==> config.mk <==
export PLATFORM = ihp-sg13g2
export DESIGN_NAME = brisc_mul_pipe
export DESIGN_NICKNAME = d
export VERILOG_FILES = /design/src/rtl/brisc_mul_pipe.sv
export SDC_FILE = /design/constraint.sdc
export NUM_CORES = 1
export LEC_CHECK = 0
export BUFFER_PORTS_ARGS = -buffer_cell sg13g2_buf_2
export CAP_MARGIN = 20
export CORE_MARGIN = 20
export CORE_UTILIZATION = 60
export CTS_CLUSTER_DIAMETER = 200
export DETAILED_ROUTE_END_ITERATION = 6
export PLACE_DENSITY = 0.78
export SYNTH_ARGS = -nofsm -noshare
export SYNTH_HDL_FRONTEND = slang
export SYNTH_SLANG_ARGS = --single-unit
==> constraint.sdc <==
create_clock -name clk -period 9.21 [get_ports clk]
set_clock_uncertainty 0.15 [all_clocks]
set_input_delay 1.3815 -clock clk [delete_from_list [all_inputs] [get_ports clk]]
set_output_delay 1.3815 -clock clk [all_outputs]
set_load 0.005 [all_outputs]
==> src/rtl/brisc_mul_pipe.sv <==
// Fixed-latency multiplier pipe with valid/ready handshake, kill flush and tag carry.
// Define BRISC_MUL_HIGH_EN to enable MULH/MULHSU/MULHU; otherwise every op returns the low word.
module brisc_mul_pipe #(
   parameter int XLEN  = 32,
   parameter int DELAY = 5,
   parameter int TAG_W = 5
) (
   input  logic             clk,
   input  logic             rst_n,
   input  logic             valid_i,
   output logic             ready_o,
   input  logic [1:0]       op_i,
   input  logic [XLEN-1:0]  a_i,
   input  logic [XLEN-1:0]  b_i,
   input  logic [TAG_W-1:0] tag_i,
   input  logic             kill_i,
   output logic             valid_o,
   input  logic             ready_i,
   output logic [XLEN-1:0]  result_o,
   output logic [TAG_W-1:0] tag_o,
   output logic             busy_o
);

   logic [DELAY-1:0] stage_valid;
   logic [TAG_W-1:0] stage_tag  [DELAY];
   logic [XLEN-1:0]  stage_word [DELAY];
   logic [XLEN-1:0]  issue_word;
   logic             advance;

`ifdef BRISC_MUL_HIGH_EN
   logic                   a_signed;
   logic                   b_signed;
   logic [2*XLEN-1:0]      a_ext;
   logic [2*XLEN-1:0]      b_ext;
   logic [2*XLEN-1:0]      product;

   // Extending both operands to 2*XLEN makes a plain truncating multiply exact for every sign mix.
   assign a_signed   = op_i[0] ^ op_i[1];
   assign b_signed   = (op_i == 2'b01);
   assign a_ext      = {{XLEN{a_signed & a_i[XLEN-1]}}, a_i};
   assign b_ext      = {{XLEN{b_signed & b_i[XLEN-1]}}, b_i};
   assign product    = a_ext * b_ext;
   assign issue_word = (op_i == 2'b00) ? product[XLEN-1:0] : product[2*XLEN-1:XLEN];
`else
   logic unused_op;

   assign unused_op  = ^op_i;
   assign issue_word = a_i * b_i;
`endif

   assign valid_o  = stage_valid[DELAY-1];
   assign advance  = !valid_o || ready_i;
   assign ready_o  = advance;
   assign busy_o   = |stage_valid;
   assign result_o = stage_word[DELAY-1];
   assign tag_o    = stage_tag[DELAY-1];

   // The whole pipe moves as one shift register; a stalled output freezes every stage.
   always_ff @(posedge clk or negedge rst_n) begin
      if (!rst_n) begin
         stage_valid <= '0;
         for (int i = 0; i < DELAY; i++) begin
            stage_tag[i]  <= '0;
            stage_word[i] <= '0;
         end
      end else if (kill_i) begin
         stage_valid <= '0;
      end else if (advance) begin
         stage_valid[0] <= valid_i;
         stage_tag[0]   <= tag_i;
         stage_word[0]  <= issue_word;
         for (int i = 1; i < DELAY; i++) begin
            stage_valid[i] <= stage_valid[i-1];
            stage_tag[i]   <= stage_tag[i-1];
            stage_word[i]  <= stage_word[i-1];
         end
      end
   end

endmodule

Word-level counts from Yosys, hierarchy flattened
Index checks and enable logic that the tools add are counted.
{"block": "totals", "register_bits": 190, "input_bits": 76, "output_inout_bits": 40, "elab_cells": 20}
{"block": "op_classes", "multipliers": 1, "n_mux": 2, "bitwise_logic": 1, "n_reduce_logical": 5}
{"operator": "32-bit by 32-bit multiplier with 32-bit output", "count": 1}
{"operator": "5-bit two-way mux", "count": 2}
{"operator": "5-bit OR reduction", "count": 1}
{"operator": "2-bit AND reduction", "count": 1}
{"operator": "2-bit nonzero test", "count": 1}
{"operator": "1-bit logical NOT", "count": 1}
{"operator": "1-bit logical OR", "count": 1}
{"operator": "1-bit inverter", "count": 1}

Logic depth before layout (Yosys ltp)
Gate-level depths: netlist of the first run.
{"block": "logic_depth", "depth_word": 4, "mapped_depth": 34, "mapped_depth_nobuf": 24}

Least setup slack after synthesis of the first run
No wires, ideal clock.
{"block": "synth_timing", "kind": "in2reg", "startpoint": "input port b_i[3]", "endpoint": "register stage_word[159] (netlist name)", "setup_time_ps": 130, "arrival_time_ps": 4832, "required_ps": 8930, "setup_slack_ps": 4098, "stages": 33, "n_path_buf": 9, "path_cell_list": "buf_8 buf_16 nand4_1 o21ai_1 xor2_1 xnor2_1 xor2_1 mux2_1 buf_2 or3_1 buf_2 and2_1 or4_1 a21oi_1 nor3_1 a21o_1 buf_2 a21o_1 buf_4 nand3_1 and4_1 buf_4 o21ai_1 a22oi_1 buf_4 a21oi_2 o21ai_1 buf_4 a221oi_1 a221oi_1 o21ai_1 xnor2_1 o21ai_1"}
{"block": "synth_between", "elab_chain_len": 1}
{"element": "start, declared", "line": "14", "text": "input logic [XLEN-1:0] b_i,"}
{"element": "32-bit by 32-bit multiplier with 32-bit output", "line": "48", "text": "assign issue_word = a_i * b_i;"}
{"element": "end signal, assigned by index", "line": "75", "text": "stage_word[i] <= stage_word[i-1];"}
{"element": "end, declared", "line": "26", "text": "logic [XLEN-1:0] stage_word [DELAY];"}
No other way between the ends.
A chain may end at the register's enable or synchronous reset.

Worst setup path after layout of the first run
{"block": "layout_timing", "startpoint": "input port a_i[3]", "endpoint": "register stage_word[159] (netlist name)"}
{"block": "layout_between", "elab_chain_len": 1}
{"element": "start, declared", "line": "13", "text": "input logic [XLEN-1:0] a_i,"}
{"element": "32-bit by 32-bit multiplier with 32-bit output", "line": "48"}
No other way between the ends.

==> results.json, run 1 <==
{
  "wirelength_mm": 96.00,
  "final_cell_mix": "nand2_1 (777), xnor2_1 (712), o21ai_1 (348), buf_1 (292), nor2_1 (261)",
  "regToRegEndpoint": "stage_word[73]",
  "synth_ff_type": "dfrbpq_1",
  "grt_antenna_before_repair": 0,
  "setup-violations-final": 0,
  "ctsResizeCount": 0,
  "initial_core_util_pct": 60.69,
  "slowest_stage": "xor2_1",
  "num_antenna_cells": 0,
  "status": "complete, but fails checks",
  "die_area_mm2": 0.1142,
  "routed_via_density": 6.146,
  "path_clk_slew_ps": 20,
  "ys_ff_latch": 190,
  "grt_pass1_wl_mm": 153.8,
  "layout_min_cycle_time_ps": 6050,
  "yosys.area.top_type_share_pct": 19.41,
  "first_pass_iters": 5,
  "h-tree-depth": 5,
  "dpl.hpwl_mm": 80.80,
  "rr_worst_depth": 8,
  "synth.distinct_cells": 37,
  "cts_max_path_buffers": 3,
  "area_growth_syn_to_layout_pct": -0.1430,
  "synth_fp_nets": 4268,
  "drt_iter0_markers": 1316,
  "cts.sinks": 190,
  "gp_congestion": 0.4910,
  "max-cap-violations": 0,
  "critical_path.top_delay_family": "XOR/XNOR gates",
  "r2r_start": "stage_valid[4]",
  "fmax_mhz": 165.3,
  "arrival_ps": 6060,
  "die_h_um": 337.9,
  "worstMarginPinSlew_ps": 397.5,
  "critical_path_class": "in -> reg",
  "slew_headroom_pct": 84.15,
  "holdPathStages": 2,
  "whs_ps": 126.6,
  "whs_endpoint": "stage_word[159]",
  "num_vias": 26100,
  "seq_area_mm2": 0.009308,
  "synth_area_leaders": "xnor2_1 (19%), dfrbpq_1 (17%), nand2_1 (11%), mux2_1 (6.4%), xor2_1 (6.0%)",
  "grt-ovfl-total": 0,
  "setup.worst_path.end_class": "flop",
  "final_common_cell": "nand2_1",
  "numCtsBuffers": 49,
  "clk_latency_ps": 280,
  "netlist_area_mm2": 0.05326,
  "finalHoldViolCount": 0,
  "root_buffer": "buf_16",
  "die_w_um": 337.9,
  "path_max_fanout": 8,
  "yosysSeqAreaShare_pct": 17.48,
  "ctsHoldBuffers": 0,
  "coreArea_mm2": 0.08774,
  "grt_setup_unrepaired": "false",
  "hp-class": "reg -> reg",
  "fin_nets": 4322,
  "n_tap_cell": 0,
  "path_buf_inv": 6,
  "avgSynthCellArea_um2": 12.70,
  "path_depth": 30,
  "max_stage_delay_ps": 270,
  "dpl_cell_area_mm2": 0.05095,
  "drc": 0,
  "cts_tree": "done",
  "num_io_pins": 116,
  "finalWorstSetupSlack_ps": 3160,
  "multiInputGateArea_mm2": 0.03814,
  "wire_per_inst_um": 22.61,
  "numPortBuffers": 113,
  "postLayoutCellArea_mm2": 0.05318,
  "hold_start": "stage_word[159]",
  "ys_warn_count": 1,
  "fin_crit_sh_pct": 65.68,
  "drv_fanout": 1,
  "drive_gt1_share_pct": 4.404,
  "groute.usage.overall_pct": 10.87,
  "post-cts-setup-buffers": 0,
  "r2r_setup_slack_ps": 6980,
  "grt_pass1_vias": 24880,
  "worstPathRequired_ps": 9220,
  "finalSetupTns_ps": 0,
  "n_fill_cell": 4863,
  "ant_nets": 0,
  "grt_max_degree": 17,
  "preCtsSetupSlack_ps": 2888,
  "synth_top_area_cell": "xnor2_1",
  "synth_cells": 4192,
  "violations": "fanout limit",
  "rows": 78,
  "report.final.slew_viol_count": 0,
  "cp-start-kind": "primary input"
}
cell families (layout without fill, tap and decap cells):
kind of cell / count (synthesis) / in the layout / share of synthesized area [%]
AOI/OAI and AO/OA: 771 / 771 / 14.43
xor gates and xnor gates: 931 / 931 / 25.38
buffers and inverters: 467 / 521 / 10.91
DFF: 190 / 190 / 17.48
muxes: 188 / 188 / 6.405
and+or+nand+nor: 1645 / 1645 / 25.40
worst register-to-register path, stage by stage, from the launching register on:
cell and delay (ps):
dfrbpq_1 190, nor2b_1 230, inv_1 180, nand2b_1 210
buf_1 210, buf_1 220, buf_1 240, buf_1 260
mux2_1 220
per-layer routing:
metal / vias to the layer above / track usage [%] / wire, um
Metal1: 13990 / - / -
Metal2: 11430 / 26.80 / 49820
Metal3: 666 / 17.43 / 42160
Metal4: 9 / 0.1491 / 3914
Metal5: - / 0 / 103
final cells by class:
type | count | share of cell area [%]
Timing Repair Buffer | 405 | 5.913
Sequential cell | 190 | 17.50
Multi-Input combinational cell | 3535 | 71.72
Clock inverter | 2 | 0.02047
Inverter | 65 | 0.6687
Clock buffer | 49 | 4.179
synthesized netlist by cell type, types with 12 or more instances:
library cell,number
inv_1,64
a22oi_1,102
dfrbpq_1,190
xnor2_1,712
nor4_1,12
nand2b_1,64
nand3b_1,16
nor2_1,261
a21o_1,85
nand4_1,86
nand3_1,62
buf_16,17
or3_1,15
buf_1,176
nand2_1,777
buf_2,70
xor2_1,219
nor3_1,46
nor2b_1,40
a21oi_1,199
and2_1,120
and3_1,17
a221oi_1,26
or2_1,99
o21ai_1,348
buf_4,56
mux2_1,188
buf_8,83
worst max path at each step:
stage | slack (ps) | start | to
final | 3160 | a_i[3] | stage_word[159]
after global routing | 2660 | a_i[3] | stage_word[159]
after CTS | 3190 | a_i[3] | stage_word[159]
after detailed placement | 2890 | a_i[3] | stage_word[159]
after global placement | 2970 | a_i[3] | stage_word[159]
after floorplan | 4100 | b_i[3] | stage_word[159]
registers in the layout, indices dropped and copies added (netlist names):
name and count:
stage_valid 5, stage_tag 20, result_o 32, tag_o 5, stage_word 128
through the flow:
stage | utilization (%) | instances
final | 60.61 | 4246
after global routing | 60.61 | 4246
after CTS | 60.61 | 4246
after detailed placement | 58.06 | 4195
after global placement | 58.06 | 4195
after floorplan | - | 4192
Power of run 1 is left out: the tool's default activity adds up to more than one toggle a clock period on the data nets, which glitch-free logic cannot reach.
==> run 2: changes to the inputs <==
--- a/config.mk
+++ b/config.mk
@@ -5,13 +5,14 @@
 export SDC_FILE = /design/constraint.sdc
 export NUM_CORES = 1
 export LEC_CHECK = 0
+export ABC_AREA = 1
 export BUFFER_PORTS_ARGS = -buffer_cell sg13g2_buf_2
 export CAP_MARGIN = 20
 export CORE_MARGIN = 20
 export CORE_UTILIZATION = 60
 export CTS_CLUSTER_DIAMETER = 200
 export DETAILED_ROUTE_END_ITERATION = 6
-export PLACE_DENSITY = 0.78
+export PLACE_DENSITY = 0.79
 export SYNTH_ARGS = -nofsm -noshare
 export SYNTH_HDL_FRONTEND = slang
 export SYNTH_SLANG_ARGS = --single-unit
==> constraint.sdc (replaced) <==
create_clock -name clk -period 6.25 [get_ports clk]
set_clock_uncertainty 0.15 [all_clocks]
set_input_delay 0.9375 -clock clk [delete_from_list [all_inputs] [get_ports clk]]
set_output_delay 0.9375 -clock clk [all_outputs]
set_load 0.005 [all_outputs]
==> results.json, run 2 <==
{
  "ant_nets": 0,
  "final_common_cell": "nand2_1",
  "wire_per_inst_um": 19.32,
  "wirelength_mm": 80.29,
  "path_buf_inv": 2,
  "status": "complete, but fails checks",
  "finalHoldViolCount": 0,
  "largest_reg_flops": 128,
  "yosys-top-cells-count": "nand2_1 (837), xnor2_1 (464), inv_1 (425)",
  "drv_fanout": 1,
  "ys_ff_latch": 190,
  "drc": 0,
  "post-cts-setup-buffers": 0,
  "yosys.area.top_type_share_pct": 19.69,
  "grt_setup_unrepaired": "false",
  "setup-violations-final": 0,
  "setup.worst_path.end_class": "flop",
  "hp-class": "reg -> reg",
  "max-cap-violations": 0,
  "synth.distinct_cells": 32,
  "initial_core_util_pct": 61.11,
  "yosysMostFrequentCell": "nand2_1",
  "wl_metal3_mm": 34.86,
  "critical_path_class": "in -> reg",
  "path_max_fanout": 8,
  "slowest_stage": "buf_1",
  "busiest_layer": "Metal2",
  "area_growth_syn_to_layout_pct": 3.761,
  "netlist_area_mm2": 0.04727,
  "root_buffer": "buf_16",
  "dpl.hpwl_mm": 67.39,
  "cp-start-kind": "primary input",
  "num_io_pins": 116,
  "wl_metal4_mm": 2.276,
  "yosysSeqAreaShare_pct": 19.69,
  "synth_ff_type": "dfrbpq_1",
  "die_w_um": 320.7,
  "grt-ovfl-total": 0,
  "synth_top_area_cell": "dfrbpq_1",
  "path_clk_slew_ps": 20,
  "numPortBuffers": 113,
  "drive_gt1_share_pct": 7.385,
  "grt_antenna_before_repair": 0,
  "slew_headroom_pct": 87.57,
  "fin_crit_sh_pct": 83.41,
  "ys_warn_count": 1,
  "ctsHoldBuffers": 0,
  "worstPathRequired_ps": 6240,
  "gp_congestion": 0.4887,
  "cts_tree": "done",
  "drt_iter0_markers": 823,
  "grt_max_degree": 17,
  "grt_pass1_vias": 22520,
  "num_antenna_cells": 0,
  "groute.usage.overall_pct": 10.15,
  "critical_path.top_delay_family": "simple AND/OR/NAND/NOR gates",
  "final_cell_mix": "nand2_1 (837), xnor2_1 (464), inv_1 (427), xor2_1 (404), a21oi_1 (314)",
  "multiInputGateArea_mm2": 0.03271,
  "fmax_mhz": 191.8,
  "n_tap_cell": 0,
  "gr-usage-metal3_pct": 16.43,
  "cts_max_path_buffers": 3,
  "seq_area_mm2": 0.009308,
  "worstMarginPinSlew_ps": 311.6,
  "arrival_ps": 5210,
  "fin_nets": 4233,
  "avgSynthCellArea_um2": 11.75,
  "coreArea_mm2": 0.07735,
  "n_fill_cell": 4215,
  "num_vias": 22710,
  "first_pass_iters": 5,
  "layout_min_cycle_time_ps": 5213,
  "grt_pass1_wl_mm": 131.5,
  "max_stage_delay_ps": 280,
  "violations": "fanout limit",
  "regMostFlops": "stage_word",
  "h-tree-depth": 5,
  "clk_latency_ps": 280,
  "rows": 73,
  "grtUsagemetal4_pct": 0.06248,
  "critical_path.most_common_cell": "nand2_2",
  "die_h_um": 320.7,
  "numCtsBuffers": 49,
  "synth_area_leaders": "dfrbpq_1 (20%), xnor2_1 (14%), nand2_1 (13%), xor2_1 (12%), a21oi_1 (6.0%)",
  "cts.sinks": 190,
  "synth_cells": 4023,
  "drt-metal2-wl_mm": 43.15,
  "report.final.slew_viol_count": 0,
  "finalSetupTns_ps": 0,
  "routed_via_density": 5.463,
  "ctsResizeCount": 0,
  "synth_fp_nets": 4099,
  "die_area_mm2": 0.1028,
  "grtUsagemetal2_pct": 24.99
}
==> run 2: cell count changes after synthesis, moves of 90 or more <==
| cell | before | now |
|---|---|---|
| xnor2_1 | 712 | 464 |
| nand2_2 | 6 | 103 |
| a21oi_1 | 199 | 314 |
| or2_1 | 99 | 2 |
| nand3_1 | 62 | 152 |
| mux2_1 | 188 | 75 |
| xor2_1 | 219 | 404 |
| inv_1 | 64 | 425 |
| o21ai_1 | 348 | 102 |
==> run 2: per-stage QoR <==
step | instances | hold WS, ps | utilization (%) | instance area [um^2] | worst slack [ps]
floorplan | 4023 | 116.5 | - | 47270 | 1719
global placement | 4106 | 124.6 | 60.53 | 46820 | 964.2
detailed placement | 4106 | 129.6 | 60.53 | 46820 | 763.6
CTS | 4157 | 109.3 | 63.41 | 49050 | 1063
global route | 4157 | 131.4 | 63.41 | 49050 | 580.7
finish | 4157 | 134.2 | 63.41 | 49050 | 1037
==> run 2: metal layers <==
metal / share of wire [%] / up-vias
Metal1: - / 12740
Metal2: 54 / 9603
Metal3: 43 / 362
Metal4: 2.8 / 2
Metal5: 0.012 / -
==> run 2: path summary, 6_finish.rpt <==
| path | depth (start not counted) | start | slack [ps] | endpoint |
|---|---|---|---|---|
| setup / recovery | 45 | a_i[4] | 1040 | stage_word[158] |
| hold / removal | 2 | stage_word[38] | 130 | result_o[6] |
| setup reg to reg | 9 | stage_valid[4] | 4230 | result_o[15] |
| hold reg to reg | 2 | stage_word[38] | 130 | result_o[6] |
| max in group asynchronous | 4 | rst_n | 4450 | stage_word[68] |
| min in group asynchronous | 1 | rst_n | 700 | stage_word[45] |
==> run 2: layout make-up <==
| cell class | count | area share (%) |
|---|---|---|
| Multi-Input combinational cell | 3178 | 66.69 |
| Sequential cell | 190 | 18.98 |
| Inverter | 439 | 4.938 |
| Timing Repair Buffer | 299 | 4.842 |
| Clock buffer | 49 | 4.531 |
| Clock inverter | 2 | 0.02219 |
==> run 2: worst register-to-register path: cells and delay by family, from the launching register on <==
family	cells	stage delay (ps)
flip-flops	1	200
AO/OA/AOI/OAI	2	360
AND/OR/NAND/NOR	1	60
buffers and inverters	6	1110
==> run 2: cells by family after synthesis <==
logic type,share of synthesized area (%)
and+or+nand+nor,29.26
xor gates and xnor gates,26.65
buffers and inverters,11.11
AOI/OAI and AO/OA,10.41
DFF,19.69
muxes,2.879
Power of run 2 is left out for the same reason.
==> run 3: changes to the inputs <==
==> constraint.sdc (replaced) <==
create_clock -name clk -period 4.9 [get_ports clk]
set_clock_uncertainty 0.15 [all_clocks]
set_input_delay 0.735 -clock clk [delete_from_list [all_inputs] [get_ports clk]]
set_output_delay 0.735 -clock clk [all_outputs]
set_load 0.005 [all_outputs]
==> results.json, run 3 (synthesis results as in run 2) <==
{
  "worstMarginPinSlew_ps": 358.3,
  "rr_worst_depth": 6,
  "drc": 0,
  "slew_headroom_pct": 85.71,
  "drt-metal2-wl_mm": 43.99,
  "clk_latency_ps": 280,
  "ctsHoldBuffers": 0,
  "numPortBuffers": 113,
  "final_common_cell": "nand2_1",
  "path_clk_slew_ps": 20,
  "slowest_stage": "xor2_1",
  "violations": "fanout limit",
  "stdcell_count": 4308,
  "arrival_ps": 4630,
  "grt_pass1_vias": 22510,
  "max_stage_delay_ps": 200,
  "cts_tree": "done",
  "num_vias": 23270,
  "path_max_fanout": 8,
  "fmax_mhz": 216.2,
  "groute.usage.overall_pct": 10.13,
  "wire_per_inst_um": 19.02,
  "h-tree-depth": 5,
  "final_cell_mix": "nand2_1 (827), xnor2_1 (464), inv_1 (427), xor2_1 (404), nor2_1 (307)",
  "drt_iter0_markers": 856,
  "cts.sinks": 190,
  "dpl.hpwl_mm": 67.53,
  "fin_crit_sh_pct": 94.41,
  "initial_core_util_pct": 61.11,
  "die_h_um": 320.7,
  "first_pass_iters": 5,
  "placedCellCount": 4169,
  "max-cap-violations": 0,
  "critical_path.top_delay_family": "XOR/XNOR gates",
  "critical_path_class": "in -> reg",
  "ant_nets": 0,
  "seq_area_mm2": 0.009308,
  "cp-start-kind": "primary input",
  "critical_path.most_common_cell": "nand2_2",
  "cts_max_path_buffers": 3,
  "n_tap_cell": 0,
  "drive_gt1_share_pct": 9.169,
  "rows": 73,
  "grt_max_degree": 17,
  "root_buffer": "buf_16",
  "wl_metal3_mm": 35.23,
  "setup.worst_path.end_class": "flop",
  "grt-ovfl-total": 0,
  "wirelength_mm": 81.95,
  "regMostFlops": "stage_word",
  "grt_pass1_wl_mm": 131.3,
  "layout_min_cycle_time_ps": 4626,
  "worstPathRequired_ps": 4910,
  "grt_antenna_before_repair": 0,
  "numCtsBuffers": 49,
  "n_fill_cell": 4161,
  "gp_congestion": 0.4900,
  "routed_via_density": 5.401,
  "wl_metal4_mm": 2.735,
  "multiInputGateArea_mm2": 0.03286,
  "drv_fanout": 1,
  "setup-violations-final": 0,
  "final_core_util_pct": 65.65,
  "num_io_pins": 116,
  "die_area_mm2": 0.1028,
  "die_w_um": 320.7,
  "status": "complete, but fails checks",
  "largest_reg_flops": 128,
  "coreArea_mm2": 0.07735,
  "holdPathStages": 2,
  "report.final.slew_viol_count": 0,
  "area_growth_syn_to_layout_pct": 7.415,
  "finalHoldViolCount": 0,
  "path_buf_inv": 2,
  "fin_nets": 4384,
  "hp-class": "reg -> reg",
  "path_depth": 36,
  "num_antenna_cells": 0
}
## run 3: cell types whose count changed in the layout (fill, tap and decap cells not counted), moves of 2 or more
cell     before  now
buf_2       113  135
a21oi_1     314  298
nor2b_1      96   92
buf_8         0   15
nand2_2     103  113
a21oi_2       7   23
nor2b_2       0    4
nand2_1     837  827
buf_16       49   51
buf_1       186  281
buf_4         0   17
## run 3: path summary, 6_finish.rpt
path	startpoint	end	slack (ps)
max	a_i[13]	stage_word[158]	270
min	stage_word[127]	stage_word[95]	130
max reg2reg	stage_valid[4]	stage_word[68]	3040
min reg2reg	stage_word[127]	stage_word[95]	130
max in group asynchronous	rst_n	stage_tag[24]	3100
min in group asynchronous	rst_n	stage_word[76]	500
## run 3: worst min-delay path, delay by kind of cell (launching register included)
kind / cells / cell delay (ps)
DFF: 1 / 170
and+or+nand+nor: 1 / 40
AOI/OAI and AO/OA: 1 / 40
## run 3: per-stage QoR
stage          area [um^2]  TNS [ps]  hold slack (ps)  setup slack, ps
6_report             50780         0            133.8            274.1
5_1_grt              50780    -228.9            147.9           -117.9
4_1_cts              49680         0            129.4            270.8
3_5_place_dp         47450    -46.60            132.9           -24.32
3_3_place_gp         47450         0            124.0            139.2
2_1_floorplan        47270         0            116.5            571.5
## run 3: routing by layer
| metal | part of all wire [%] | global-route usage [%] | up-vias |
|---|---|---|---|
| Metal4 | 3.3 | 0.04165 | 0 |
| Metal1 | - | - | 13050 |
| Metal5 | 0 | 0 | - |
| Metal2 | 54 | 24.96 | 9802 |
| Metal3 | 43 | 16.39 | 415 |
## run 3: what timing repair did
action | CTS | global route
setup buffers | 0 | 88
setup endpoints to repair | 0 | 5
resized for setup | 0 | 82
## run 3: layout make-up
cell class | instances | share of cell area (%)
Clock buffer | 49 | 4.377
Clock inverter | 2 | 0.02144
Inverter | 439 | 4.770
Multi-Input combinational cell | 3178 | 64.71
Sequential cell | 190 | 18.33
Timing Repair Buffer | 450 | 7.790
Power of run 3 is left out for the same reason.
